**src/rtl/tmr_fault_injector.sv**
```systemverilog
// Triplicates a payload through one output register and XOR-corrupts one copy on an FSM-chosen transfer.
// Optional build macro TMR_FI_STUCK_EN enables stuck mode (corrupt every transfer until re-armed).
module tmr_fault_injector #(
  parameter int BIT   = 8,
  parameter int DLY_W = 8
) (
  input  logic                    clk,
  input  logic                    rst_n,
  input  logic [BIT-1:0]          data_i,
  input  logic                    valid_i,
  output logic                    ready_o,
  output logic [2:0][BIT-1:0]     data_o,
  output logic                    valid_o,
  input  logic                    ready_i,
  input  logic                    arm_i,
  input  logic [1:0]              cfg_copy_i,
  input  logic [BIT-1:0]          cfg_mask_i,
  input  logic [DLY_W-1:0]        cfg_delay_i,
  input  logic                    cfg_stuck_i,
  output logic                    busy_o,
  output logic                    injected_o,
  output logic [15:0]             inj_count_o
);

`ifdef TMR_FI_STUCK_EN
  localparam logic STUCK_EN = 1'b1;
`else
  localparam logic STUCK_EN = 1'b0;
`endif

  typedef enum logic [1:0] {IDLE, COUNT, FIRE} state_t;

  state_t             state;
  logic [1:0]         copy_q;
  logic [BIT-1:0]     mask_q;
  logic [DLY_W-1:0]   cnt_q;
  logic               stuck_q;

  logic               in_xfer;
  logic               stuck_exit;
  logic               corrupt;
  logic [2:0][BIT-1:0] word;

  assign ready_o    = !valid_o || ready_i;
  assign in_xfer    = valid_i && ready_o;
  // Re-arming a stuck injector releases it; that cycle's transfer goes through clean.
  assign stuck_exit = (state == FIRE) && stuck_q && arm_i;
  assign corrupt    = (state == FIRE) && in_xfer && !stuck_exit;

  always_comb begin
    word = '0;
    for (int c = 0; c < 3; c++) begin
      word[c] = data_i;
      if (corrupt && (copy_q == 2'(c)))
        word[c] = data_i ^ mask_q;
    end
  end

  always_ff @(posedge clk) begin
    if (!rst_n) begin
      state       <= IDLE;
      copy_q      <= '0;
      mask_q      <= '0;
      cnt_q       <= '0;
      stuck_q     <= 1'b0;
      valid_o     <= 1'b0;
      data_o      <= '0;
      busy_o      <= 1'b0;
      injected_o  <= 1'b0;
      inj_count_o <= '0;
    end else begin
      injected_o <= corrupt;
      if (corrupt && (inj_count_o != 16'hFFFF))
        inj_count_o <= inj_count_o + 16'd1;

      if (in_xfer) begin
        valid_o <= 1'b1;
        data_o  <= word;
      end else if (ready_i) begin
        valid_o <= 1'b0;
      end

      case (state)
        IDLE: begin
          if (arm_i) begin
            copy_q  <= cfg_copy_i;
            mask_q  <= cfg_mask_i;
            cnt_q   <= cfg_delay_i;
            stuck_q <= STUCK_EN & cfg_stuck_i;
            busy_o  <= 1'b1;
            state   <= (cfg_delay_i != '0) ? COUNT : FIRE;
          end
        end
        COUNT: begin
          if (in_xfer) begin
            cnt_q <= cnt_q - DLY_W'(1);
            if (cnt_q == DLY_W'(1))
              state <= FIRE;
          end
        end
        FIRE: begin
          if (stuck_exit || (in_xfer && !stuck_q)) begin
            state  <= IDLE;
            busy_o <= 1'b0;
          end
        end
        default: begin
          state  <= IDLE;
          busy_o <= 1'b0;
        end
      endcase
    end
  end

endmodule

```
**config.mk**
```make
export PLATFORM = asap7
export DESIGN_NAME = tmr_fault_injector
export DESIGN_NICKNAME = d
export VERILOG_FILES = /design/src/rtl/tmr_fault_injector.sv
export SDC_FILE = /design/constraint.sdc
export NUM_CORES = 1
export LEC_CHECK = 0
export ABC_AREA = 1
export ABC_CLOCK_PERIOD_IN_PS = 275
export BUFFER_PORTS_ARGS = -buffer_cell BUFx2_ASAP7_75t_R
export CAP_MARGIN = 20
export CORE_AREA = 1 1 11.3 11.5
export CORNER = TC
export CTS_BUF_LIST = BUFx8_ASAP7_75t_R
export CTS_CLUSTER_SIZE = 16
export DETAILED_ROUTE_END_ITERATION = 8
export DIE_AREA = 0 0 12.3 12.5
export PLACE_DENSITY = 0.75
export SLEW_MARGIN = 20
export SYNTH_ARGS = -nofsm -noshare
export SYNTH_HDL_FRONTEND = slang
export SYNTH_SLANG_ARGS = --single-unit
```
**constraint.sdc**
```tcl
# times in ps, capacitances in fF
create_clock -name clk -period 275 [get_ports clk]
set_clock_uncertainty 5 [all_clocks]
set_input_delay 41.25 -clock clk [delete_from_list [all_inputs] [get_ports clk]]
set_output_delay 41.25 -clock clk [all_outputs]
set_load 5 [all_outputs]
```
== After elaboration in Yosys (flattened, before gate mapping) ==
Index checks and enable logic that the tools add are counted.
Word-level totals
  register bits after elaboration: 63
  input bits: 32
  output and inout bits: 44
  logic and storage cells: 59
Cells by class
  add/subtract/negate cells: 2
  equal/unequal tests: 10
  multiplexer cells: 17
  bitwise gates (word level): 2
  reductions and logical operators: 17
Operator list (count)
  8-bit 2-to-1 mux: 5
  16-bit by 1-bit adder with 16-bit output, second input constant: 1
  16-bit inequality test, second input constant: 1
  8-bit one-hot mux with 2 select lines: 1
  2-bit 2-to-1 mux: 5
  8-bit by 1-bit equality test with 1-bit output, second input constant: 1
  8-bit nonzero test: 1
  8-bit by 1-bit subtractor with 8-bit output, second input constant: 1
  8-bit XOR: 1
  1-bit logical AND: 6
  2-bit inequality test, second input constant: 3
  2-bit one-hot mux with 3 select lines: 1
  3-bit AND reduction: 2
  2-bit by 1-bit equality test with 1-bit output, second input constant: 2
  2-bit equality test, second input constant: 2
  2-bit logical NOT: 2
  1-bit 2-to-1 mux: 4
  4-bit AND reduction: 1
  2-bit nonzero test: 2
  1-bit one-hot mux with 3 select lines: 1
  2-bit by 1-bit inequality test with 1-bit output, second input constant: 1
  2-bit AND reduction: 1
  1-bit logical NOT: 1
  1-bit logical OR: 1
  1-bit inverter: 1

== Depth between registers and ports, before layout ==
Gate-level depths: netlist (run 1).
  depth in word-level cells: 6
  gate-level depth with buffers: 9

== Least setup slack after synthesis (run 1) ==
No wires, ideal clock.
  kind: reg2reg
  from: register inj_count_o[0]
  to: register inj_count_o[14]
  arrival: 247.9 ps
  data required time: 248.5 ps
  path slack: 0.6 ps
  cell stages (with the launch flop): 8
  buffers on the path: 1
  path through: DFFHQNx1 > NOR2x2 > NAND2x2 > NOR3x1 > AOI21x1 > BUFx6f > OAI21x1 > AOI21x1
On the way
  word-level cells in the longest chain between the ends: 2
  elaborated cells between the ends (all ways): 3
  those cells by class: add/sub (1); eq/ne (1); reduce/logical (1)
Ends and longest elaborated chain
  start, declared: RTL line 22  | output logic [15:0] inj_count_o
  start signal, assigned: RTL line 74  | inj_count_o <= inj_count_o + 16'd1;
  branches (longest 2 deep; another with 16-bit by 1-bit adder with 16-bit output)
Several ways; the timed one is not identified.
A chain may end at the register's enable or synchronous reset.

== Worst setup path in the final report (run 1) ==
  from: register inj_count_o[4]
  to: register inj_count_o[5]
Same word-level chain as after synthesis.

==> results.py, run 1 <==
metrics = {
    "drt": {
        "drtAntennaViolNets": 0,
        "top_layer_used": "M5",
        "route.m4.wl_um": 86,
        "drc": 0,
        "routed-wl-m3_um": 452,
        "routed_wl_um": 971,
        "wl_per_cell_um": 1.56,
        "vias": 3831,
        "drtIter0Drc": 64,
        "avgViaCountPerCell": 6.16,
        "wl_m2_um": 390,
        "firstDrtPassIters": 4,
    },
    "timing": {
        "tns_ps": 0,
        "rsz0062_at_grt": "false",
        "tightest_slew_ps": 92.3,
        "setup_viol": 0,
        "hold_violations": 0,
        "report.final.slew_viol_count": 0,
        "finalCriticalPeriod_ps": 262,
        "fin_crit_sh_pct": 95.3,
        "relSlewSlack_pct": 71.2,
        "fmax_ghz": 3.82,
    },
    "synth": {
        "ys_seq_elements": 63,
        "synth_cells": 453,
        "yosysSeqAreaShare_pct": 33.7,
        "syn-num-nets": 485,
        "synth_warnings": 1,
        "syn_area_um2": 54.5,
        "synthTopCellsByArea": "DFFHQNx1 (34%), AOI21x1 (13%), OA21x2 (8.6%)",
        "syn-mean-instance-area_um2": 0.120,
        "synth.distinct_cells": 30,
        "yosys.area.top_type": "DFFHQNx1",
        "synth_top_area_share_pct": 33.7,
    },
    "worst_setup_path": {
        "crit_slowest_cell": "DFFHQNx1",
        "cp_common_cell": "AOI21x1",
        "cp-start-kind": "flop",
        "r2r_setup_slack_ps": 13,
        "timing.rr.start": "inj_count_o[4]$_SDFFE_PN0P_",
        "critPathTopFamily": "simple AND/OR/NAND/NOR gates",
        "r2r-end": "inj_count_o[5]$_SDFFE_PN0P_",
        "path_class": "flop to flop",
        "crit_buf_inv": 1,
        "required_ps": 310,
        "reg2regPathDepth": 7,
        "crit_path_cell_trace": "NOR2x1, NAND2x1, NOR3x1, AOI21x1, BUFx3, OAI21x1, AOI21x1",
        "crit_fanout": 6,
        "cp.arrival_ps": 297,
        "max_stage_delay_ps": 63,
        "setup.worst_path.start": "inj_count_o[4]$_SDFFE_PN0P_",
        "setup.worst_path.end_class": "flop",
    },
    "grt": {
        "grtUsageTotal_pct": 8.17,
        "grt_pass1_wl_mm": 1.63,
        "grt_pass1_vias": 3814,
        "grt_max_degree": 26,
        "grt_overflow": 0,
    },
    "clock_network": {
        "cts_hold_buf": 0,
        "clockBufferDepth": 2,
        "htreeDepth": 3,
        "cts_sinks": 63,
        "cts_buffers": 9,
        "cts_root_buffer": "BUFx8",
        "clkTransAtPathRegs_ps": 15,
        "cts_tree": "done",
        "clk_latency_ps": 52,
    },
    "floorplanning": {
        "dieArea_um2": 154,
        "die_x_um": 12.3,
        "floorplan.initialDensity_pct": 51.8,
        "die_h_um": 12.5,
        "core_um2": 105,
        "ios": 76,
        "num_rows": 38,
    },
    "finish": {
        "finish.instance_area_um2": 64.8,
        "area_growth_pct": 18.9,
        "final_nets": 573,
        "drive_gt1_share_pct": 36.6,
        "diodes": 0,
    },
    "min_path": {
        "whs_path_depth": 2,
        "holdPathEnd": "mask_q[6]$_SDFFE_PN0P_",
        "hp-class": "input pin to flop",
        "min_from": "cfg_mask_i[6]",
    },
    "status": {
        "status": "finished clean",
    },
    "power": {
        "power.density_nw_per_um2": 14700,
        "power_leakage_uw": 0.0557,
        "ir_worst_vdd_uv": 5670,
    },
    "placed_design": {
        "dpl_cell_area_um2": 62.4,
        "place_congestion": 0.526,
        "port_buffers": 74,
        "post-dp-hpwl_um": 756,
    },
    "flow_run": {
        "cap_violations": 0,
    },
}
[per-stage QoR]
| stage | util, % | setup slack (ps) | std cells | hold slack [ps] | power, µW |
|---|---|---|---|---|---|
| 2_1_floorplan | - | 0.578 | 453 | 47.0 | 675 |
| 3_3_place_gp | 59.3 | 9.83 | 604 | 48.4 | 728 |
| 3_5_place_dp | 59.3 | 7.35 | 604 | 49.3 | 732 |
| 4_1_cts | 61.3 | 8.99 | 620 | 6.23 | 957 |
| 5_1_grt | 61.6 | 0.610 | 622 | 5.29 | 984 |
| 6_report | 61.6 | 13.0 | 622 | 6.99 | 955 |
[flip-flops by register name, summed over array words and instances, names as in the netlist]
register,count
cnt_q,8
valid_o,1
copy_q,2
busy_o,1
injected_o,1
mask_q,8
state,2
data_o,24
inj_count_o,16
[synthesized netlist by cell type (all sizes together)]
library cell  count
INV              77
DFFHQN           63
AOI21            60
NAND2            54
OA21             46
AO21             35
NOR2             32
BUF              17
OAI21            17
AND3             13
AND2             12
XNOR2             8
NOR3              5
XOR2              5
NAND3             3
AND4              2
OR4               2
AOI211            1
OA211             1
[layer usage]
metal,track usage (%),vias to the layer above
M7,0,-
M6,0,0
M5,3.27,0
M4,3.27,45
M3,15.8,162
M2,17.7,1989
M1,-,1635
[worst max path at each step]
stage                                   end  slack, ps  cells past startpoint
2_1_floorplan  inj_count_o[14]$_SDFFE_PN0P_        0.6                      7
3_3_place_gp   inj_count_o[12]$_SDFFE_PN0P_         10                      8
3_5_place_dp   inj_count_o[12]$_SDFFE_PN0P_          7                      8
4_1_cts         inj_count_o[9]$_SDFFE_PN0P_          9                      8
5_1_grt         inj_count_o[5]$_SDFFE_PN0P_        0.6                      7
6_report        inj_count_o[5]$_SDFFE_PN0P_         13                      7
[cell type report]
cell class,count,area [µm²]
Inverter,77,3.60
Multi-Input combinational cell,296,31.2
Clock inverter,6,0.335
Sequential cell,63,18.4
Clock buffer,10,1.75
Tap cell,76,2.22
Fill cell,615,40.5
Timing Repair Buffer,94,7.38
[report_power, final]
group	total, µW	switching, µW	internal (µW)
clock network	231	103	128
logic	358	200	158
registers	367	35.1	331
total	955	338	617
[cell families after synthesis]
kind of cell,Yosys count,synth area share (%)
xor+xnor,13,3.83
buf+inv,94,9.34
flops,63,33.7
compound gates,160,31.2
simple gates,123,21.9
[placed cells by master, fill, tap and decap left out, drive strengths merged]
| cell type | instances |
|---|---|
| DFFHQN | 63 |
| INV | 83 |
| AND2 | 12 |
| BUF | 104 |
| NOR3 | 5 |
| XOR2 | 5 |
| NOR2 | 32 |
| AO21 | 35 |
| OA21 | 46 |
| NAND2 | 54 |
| OA211 | 1 |
| AND3 | 13 |
| AOI21 | 60 |
| OR4 | 2 |
| NAND3 | 3 |
| AND4 | 2 |
| XNOR2 | 8 |
| AOI211 | 1 |
| OAI21 | 17 |
[timing repair]
action                     in CTS  in global routing
setup endpoints to repair       0                  5
resized for setup               0                  2
setup buffers                   0                  2
(Power assumes the default switching activity.)
==> run 2: changes to the inputs <==
--- a/config.mk
+++ b/config.mk
@@ -5,17 +5,16 @@
 export SDC_FILE = /design/constraint.sdc
 export NUM_CORES = 1
 export LEC_CHECK = 0
-export ABC_AREA = 1
 export ABC_CLOCK_PERIOD_IN_PS = 275
 export BUFFER_PORTS_ARGS = -buffer_cell BUFx2_ASAP7_75t_R
 export CAP_MARGIN = 20
-export CORE_AREA = 1 1 11.3 11.5
+export CORE_AREA = 1 1 10.9 11.1
 export CORNER = TC
 export CTS_BUF_LIST = BUFx8_ASAP7_75t_R
 export CTS_CLUSTER_SIZE = 16
 export DETAILED_ROUTE_END_ITERATION = 8
-export DIE_AREA = 0 0 12.3 12.5
-export PLACE_DENSITY = 0.75
+export DIE_AREA = 0 0 11.9 12.1
+export PLACE_DENSITY = 0.74
 export SLEW_MARGIN = 20
 export SYNTH_ARGS = -nofsm -noshare
 export SYNTH_HDL_FRONTEND = slang
==> run 2 against run 1 <==
  * Maximum frequency down 0.54%
  * Cell count down 11%
  * Register-to-register slack about the same
  * Core utilization down 0.32 points
  * Sequential cell count unchanged
  * Worst hold slack better by 2.4 ps
  * Worst setup slack worse by 1.4 ps
  * Largest power group unchanged
==> results.py, run 2 <==
metrics = {
    "status": {
        "status": "finished clean",
    },
    "clock_network": {
        "cts_tree": "done",
        "clkTransAtPathRegs_ps": 14,
        "cts_buffers": 9,
        "cts_root_buffer": "BUFx8",
        "clockBufferDepth": 2,
        "htreeDepth": 3,
        "clk_latency_ps": 52,
        "cts-resized-gates": 0,
        "post-cts-setup-buffers": 0,
        "cts_sinks": 63,
    },
    "finish": {
        "diodes": 0,
        "regMostFlops": "data_o",
        "final_cell_mix": "BUFx2 (74), DFFHQNx1 (63), OA21x2 (59), INVx1 (55), BUFx3 (26)",
        "drive_gt1_share_pct": 50.2,
        "layout_commonest_cell": "BUFx2",
        "area_growth_pct": 22.4,
        "fill_cells": 560,
        "reg.largest.list": "data_o (24), inj_count_o (16)",
        "largest_reg_flops": 24,
        "final_cells": 554,
        "final_nets": 507,
        "fin_util_pct": 61.2,
    },
    "timing": {
        "relSlewSlack_pct": 73.2,
        "fin_crit_sh_pct": 95.8,
        "finalCriticalPeriod_ps": 263,
        "tns_ps": 0,
        "hold_violations": 0,
        "setup_viol": 0,
        "report.final.slew_viol_count": 0,
        "rsz0062_at_grt": "false",
        "fmax_ghz": 3.80,
        "tightest_slew_ps": 85.9,
    },
    "synth": {
        "syn_area_um2": 49.1,
        "ys_async_sr_fraction_pct": 0,
        "synthTopCellsByArea": "DFFHQNx1 (37%), OA21x2 (12%), XNOR2x2 (7.2%)",
        "yosysMostFrequentCell": "DFFHQNx1",
        "synth_cells": 382,
        "syn-mean-instance-area_um2": 0.129,
        "synth-main-ff-cell": "DFFHQNx1",
        "yosys.area.top_type": "DFFHQNx1",
        "ys_seq_elements": 63,
        "syn-num-nets": 414,
        "yosys-top-cells-count": "DFFHQNx1 (63), OA21x2 (59), INVx1 (54)",
        "synth_warnings": 1,
        "synth_top_area_share_pct": 37.4,
        "synth.distinct_cells": 36,
        "yosysSeqAreaShare_pct": 37.4,
    },
    "drt": {
        "drtAntennaViolNets": 0,
        "drc": 0,
        "vias": 3573,
        "drtIter0Drc": 54,
        "avgViaCountPerCell": 6.45,
        "firstDrtPassIters": 3,
        "routed_wl_um": 930,
        "wl_per_cell_um": 1.68,
    },
    "floorplanning": {
        "core_um2": 98.2,
        "floorplan.initialDensity_pct": 50.0,
        "die_h_um": 12.1,
        "ios": 76,
        "die_x_um": 11.9,
        "num_rows": 37,
        "dieArea_um2": 144,
    },
    "placed_design": {
        "post-dp-hpwl_um": 713,
        "port_buffers": 74,
        "dp.cells": 538,
        "place_congestion": 0.553,
    },
    "worst_setup_path": {
        "max_stage_delay_ps": 54,
        "path_class": "flop to flop",
        "cp.arrival_ps": 307,
        "r2r_setup_slack_ps": 12,
        "required_ps": 318,
        "crit_fanout": 6,
        "cp-start-kind": "flop",
        "crit_slowest_cell": "DFFHQNx1",
        "crit_path_cell_trace": "OR4x1, OR4x2, OR5x1, XNOR2x1, AND2x4",
        "setup.worst_path.end_class": "flop",
    },
    "grt": {
        "grtUsageTotal_pct": 8.34,
        "grt_pass1_wl_mm": 1.56,
        "grt_max_degree": 28,
        "grt_pass1_vias": 3522,
        "grt_overflow": 0,
    },
    "power": {
        "power_leakage_uw": 0.0553,
        "ir_worst_vdd_uv": 5040,
        "power.density_nw_per_um2": 14100,
    },
    "min_path": {
        "hp-class": "input pin to flop",
    },
    "flow_run": {
        "cap_violations": 0,
    },
}
[run 2: cell count changes in the layout (fill, tap and decap cells not counted), moves of 14 or more]
| cell | change |
|---|---|
| INVx1 | -16 |
| OR3x1 | +22 |
| AO21x1 | -23 |
| NOR2x1 | -20 |
| XNOR2x2 | +14 |
| OA211x2 | +15 |
| NAND2x1 | -34 |
| AOI21x1 | -56 |
[run 2: final timing paths]
kind	startpoint	to	cells past startpoint
setup / recovery	inj_count_o[3]$_SDFFE_PN0P_	inj_count_o[14]$_SDFFE_PN0P_	5
hold / removal	valid_i	valid_o$_SDFFE_PN0P_	3
setup reg to reg	inj_count_o[3]$_SDFFE_PN0P_	inj_count_o[14]$_SDFFE_PN0P_	5
hold reg to reg	busy_o$_SDFFE_PN0P_	busy_o$_SDFFE_PN0P_	2
[run 2: logic make-up (layout without fill, tap and decap cells)]
group | count (synthesis) | in the layout | share of synthesized area (%)
flops | 63 | 63 | 37.4
compound gates | 105 | 105 | 23.4
xor+xnor | 32 | 32 | 10.7
buf+inv | 76 | 174 | 8.22
simple gates | 106 | 106 | 20.3
[run 2: area by class of cell]
type	instances	area [µm²]	share of cell area [%]
Multi-Input combinational cell	243	26.7	44.4
Clock inverter	4	0.233	0.388
Tap cell	74	2.16	3.59
Sequential cell	63	18.4	30.6
Clock buffer	12	2.10	3.49
Timing Repair Buffer	103	8.11	13.5
Inverter	55	2.43	4.05
[run 2: power by group]
| part | internal [µW] | switching, µW | total [µW] |
|---|---|---|---|
| clock network | 151 | 99.2 | 250 |
| logic | 123 | 133 | 256 |
| registers | 318 | 25.5 | 343 |
[run 2: timing repair]
action | in CTS | in global routing
setup endpoints to repair | 0 | 1
hold buffers | 0 | 0
endpoints found under the hold margin | 0 | 0
[run 2: per-stage QoR]
| step | hold WS (ps) | total power (µW) | worst slack [ps] | cell area [µm²] |
|---|---|---|---|---|
| after floorplan | 41.4 | 555 | 2.04 | 49.1 |
| after global placement | 63.8 | 604 | 5.05 | 57.8 |
| after detailed placement | 65.0 | 606 | 1.83 | 57.8 |
| after CTS | 8.00 | 852 | 1.47 | 60.1 |
| after global routing | 10.0 | 875 | 3.78 | 60.1 |
| final | 9.34 | 849 | 11.5 | 60.1 |
[run 2: layer usage]
layer	wire (µm)	global-route usage (%)
M7	0	0
M6	0	0
M2	365	17.8
M3	452	16.5
M5	44	3.61
M4	68	2.93
[run 2: critical path: cells and delay by family, from the launching register on]
| family | cells | cell delay, ps |
|---|---|---|
| xor+xnor | 1 | 26 |
| simple gates | 4 | 173 |
| flops | 1 | 54 |
==> run 3: changes to the inputs <==
--- a/config.mk
+++ b/config.mk
@@ -8,12 +8,14 @@
 export ABC_CLOCK_PERIOD_IN_PS = 275
 export BUFFER_PORTS_ARGS = -buffer_cell BUFx2_ASAP7_75t_R
 export CAP_MARGIN = 20
-export CORE_AREA = 1 1 10.9 11.1
+export CELL_PAD_IN_SITES_DETAIL_PLACEMENT = 0
+export CELL_PAD_IN_SITES_GLOBAL_PLACEMENT = 1
+export CORE_AREA = 1 1 12.2 12.4
 export CORNER = TC
 export CTS_BUF_LIST = BUFx8_ASAP7_75t_R
 export CTS_CLUSTER_SIZE = 16
 export DETAILED_ROUTE_END_ITERATION = 8
-export DIE_AREA = 0 0 11.9 12.1
+export DIE_AREA = 0 0 13.2 13.4
 export PLACE_DENSITY = 0.74
 export SLEW_MARGIN = 20
 export SYNTH_ARGS = -nofsm -noshare
==> run 3 against run 2 <==
  * Clock power fell by 13%
  * Via count rose by 0.92%
  * Non-clock buffer count up 1
  * Clock-buffer cell count shrank 2
  * Worst hold slack got worse by 0.66 ps
  * Maximum frequency fell by 1.9%
  * Critical path depth did not move
  * Sequential share of layout area increased by 0.052 points
  * First-iteration DRC count rose by 31%
  * Combinational power is essentially flat
  * Critical endpoint unchanged
  * Highest routed layer unchanged
==> results.py, run 3 (same netlist as run 2, synthesis figures left out) <==
metrics = {
    "status": {
        "status": "finished clean",
    },
    "grt": {
        "grt_pass1_wl_mm": 1.54,
        "grt_max_degree": 28,
        "grt_pass1_vias": 3408,
        "grtUsageTotal_pct": 6.77,
        "grt_overflow": 0,
    },
    "min_path": {
        "hp-class": "input pin to flop",
        "min_from": "valid_i",
        "holdPathEnd": "valid_o$_SDFFE_PN0P_",
        "whs_path_depth": 3,
    },
    "floorplanning": {
        "die_x_um": 13.2,
        "num_rows": 41,
        "core_um2": 123,
        "floorplan.initialDensity_pct": 39.9,
        "ios": 76,
        "dieArea_um2": 177,
        "die_h_um": 13.4,
    },
    "power": {
        "power.density_nw_per_um2": 13600,
        "power_leakage_uw": 0.0548,
        "ir_worst_vdd_uv": 6530,
    },
    "finish": {
        "final_cell_mix": "BUFx2 (74), DFFHQNx1 (63), OA21x2 (59), INVx1 (55), BUFx3 (27)",
        "diodes": 0,
        "area_growth_pct": 22.2,
        "final_cells": 560,
        "layout_commonest_cell": "BUFx2",
        "regMostFlops": "data_o",
        "final_nets": 508,
        "drive_gt1_share_pct": 50.0,
        "largest_reg_flops": 24,
        "fin_util_pct": 48.7,
        "reg.largest.list": "data_o (24), inj_count_o (16)",
    },
    "worst_setup_path": {
        "cp-start-kind": "flop",
        "crit_fanout": 6,
        "r2r-end": "inj_count_o[14]$_SDFFE_PN0P_",
        "path_class": "flop to flop",
        "timing.rr.start": "inj_count_o[2]$_SDFFE_PN0P_",
        "setup.worst_path.end_class": "flop",
        "reg2regPathDepth": 5,
        "setup.worst_path.start": "inj_count_o[2]$_SDFFE_PN0P_",
        "cp.arrival_ps": 311,
        "required_ps": 318,
        "r2r_setup_slack_ps": 6,
    },
    "clock_network": {
        "cts_buffers": 9,
        "post-cts-setup-buffers": 0,
        "clk_latency_ps": 52,
        "clockBufferDepth": 2,
        "cts_root_buffer": "BUFx8",
        "cts_tree": "done",
        "clkTransAtPathRegs_ps": 14,
        "cts_sinks": 63,
        "htreeDepth": 3,
    },
    "timing": {
        "rsz0062_at_grt": "false",
        "hold_violations": 0,
        "finalCriticalPeriod_ps": 269,
        "relSlewSlack_pct": 74.5,
        "fmax_ghz": 3.72,
        "fin_crit_sh_pct": 97.7,
        "tightest_slew_ps": 81.5,
        "report.final.slew_viol_count": 0,
        "tns_ps": 0,
        "setup_viol": 0,
    },
    "flow_run": {
        "cap_violations": 0,
    },
    "drt": {
        "drc": 0,
        "avgViaCountPerCell": 6.44,
        "routed_wl_um": 950,
        "wl_per_cell_um": 1.70,
        "firstDrtPassIters": 2,
        "drtIter0Drc": 71,
        "drtAntennaViolNets": 0,
        "vias": 3606,
    },
    "placed_design": {
        "dp.cells": 547,
        "post-dp-hpwl_um": 734,
        "port_buffers": 74,
        "place_congestion": 0.528,
    },
}
==> run 3: cell count changes in the layout (fill, tap and decap cells not counted), sizes merged <==
cell  delta
BUF      -1
INV      -1
==> run 3: repair_timing <==
| action | in CTS | in global routing |
|---|---|---|
| endpoints found under the setup margin | 0 | 1 |
| hold buffers | 0 | 0 |
| gates resized for setup | 0 | 0 |
==> run 3: final cells by class <==
cell class | instances | area [µm²]
clock buffer | 10 | 1.75
clock inverter | 3 | 0.160
fill | 690 | 63.1
inverter | 55 | 2.43
multi-input combinational | 243 | 26.7
sequential | 63 | 18.4
tap | 82 | 2.39
timing repair buffer | 104 | 8.19
==> run 3: worst max-delay path, stage by stage (launching register included) <==
cell and delay, ps:
DFFHQNx1 54, OR4x1 48, OR4x2 58, OR5x1 51, XNOR2x1 26, AND2x4 19
==> run 3: worst max path at each step <==
stage	end	slack, ps	cells after the start
final	inj_count_o[14]$_SDFFE_PN0P_	6	5
after detailed placement	inj_count_o[14]$_SDFFE_PN0P_	4	5
after floorplan	inj_count_o[14]$_SDFFE_PN0P_	2	5
after CTS	inj_count_o[14]$_SDFFE_PN0P_	2	5
after global routing	inj_count_o[14]$_SDFFE_PN0P_	0.4	5
after global placement	inj_count_o[14]$_SDFFE_PN0P_	4	5
==> run 3: report_power, final <==
| group | internal, µW | leakage [µW] | total, µW | switching [µW] |
|---|---|---|---|---|
| clock | 125 | 0.00252 | 217 | 91.9 |
| sequential | 318 | 0.0141 | 344 | 26.2 |
| combinational | 125 | 0.0381 | 257 | 132 |
| total | 568 | 0.0548 | 818 | 250 |
==> run 3: routing by layer <==
layer / wire (µm) / track usage (%) / vias up
M6: 0 / 0 / 0
M3: 449 / 12.7 / 170
M2: 382 / 14.5 / 1907
M1: - / - / 1468
M5: 53 / 3.75 / 0
M7: 0 / 0 / -
M4: 65 / 2.38 / 61
==> run 3: metrics by stage <==
stage / cell area (µm²) / worst slack, ps / power [µW] / hold slack, ps
3_5_place_dp: 58.1 / 3.58 / 608 / 64.8
4_1_cts: 60.0 / 1.65 / 823 / 7.15
3_3_place_gp: 58.1 / 4.26 / 608 / 64.1
2_1_floorplan: 49.1 / 2.04 / 555 / 41.4
6_report: 60.0 / 6.45 / 818 / 8.68
5_1_grt: 60.0 / 0.427 / 846 / 7.46
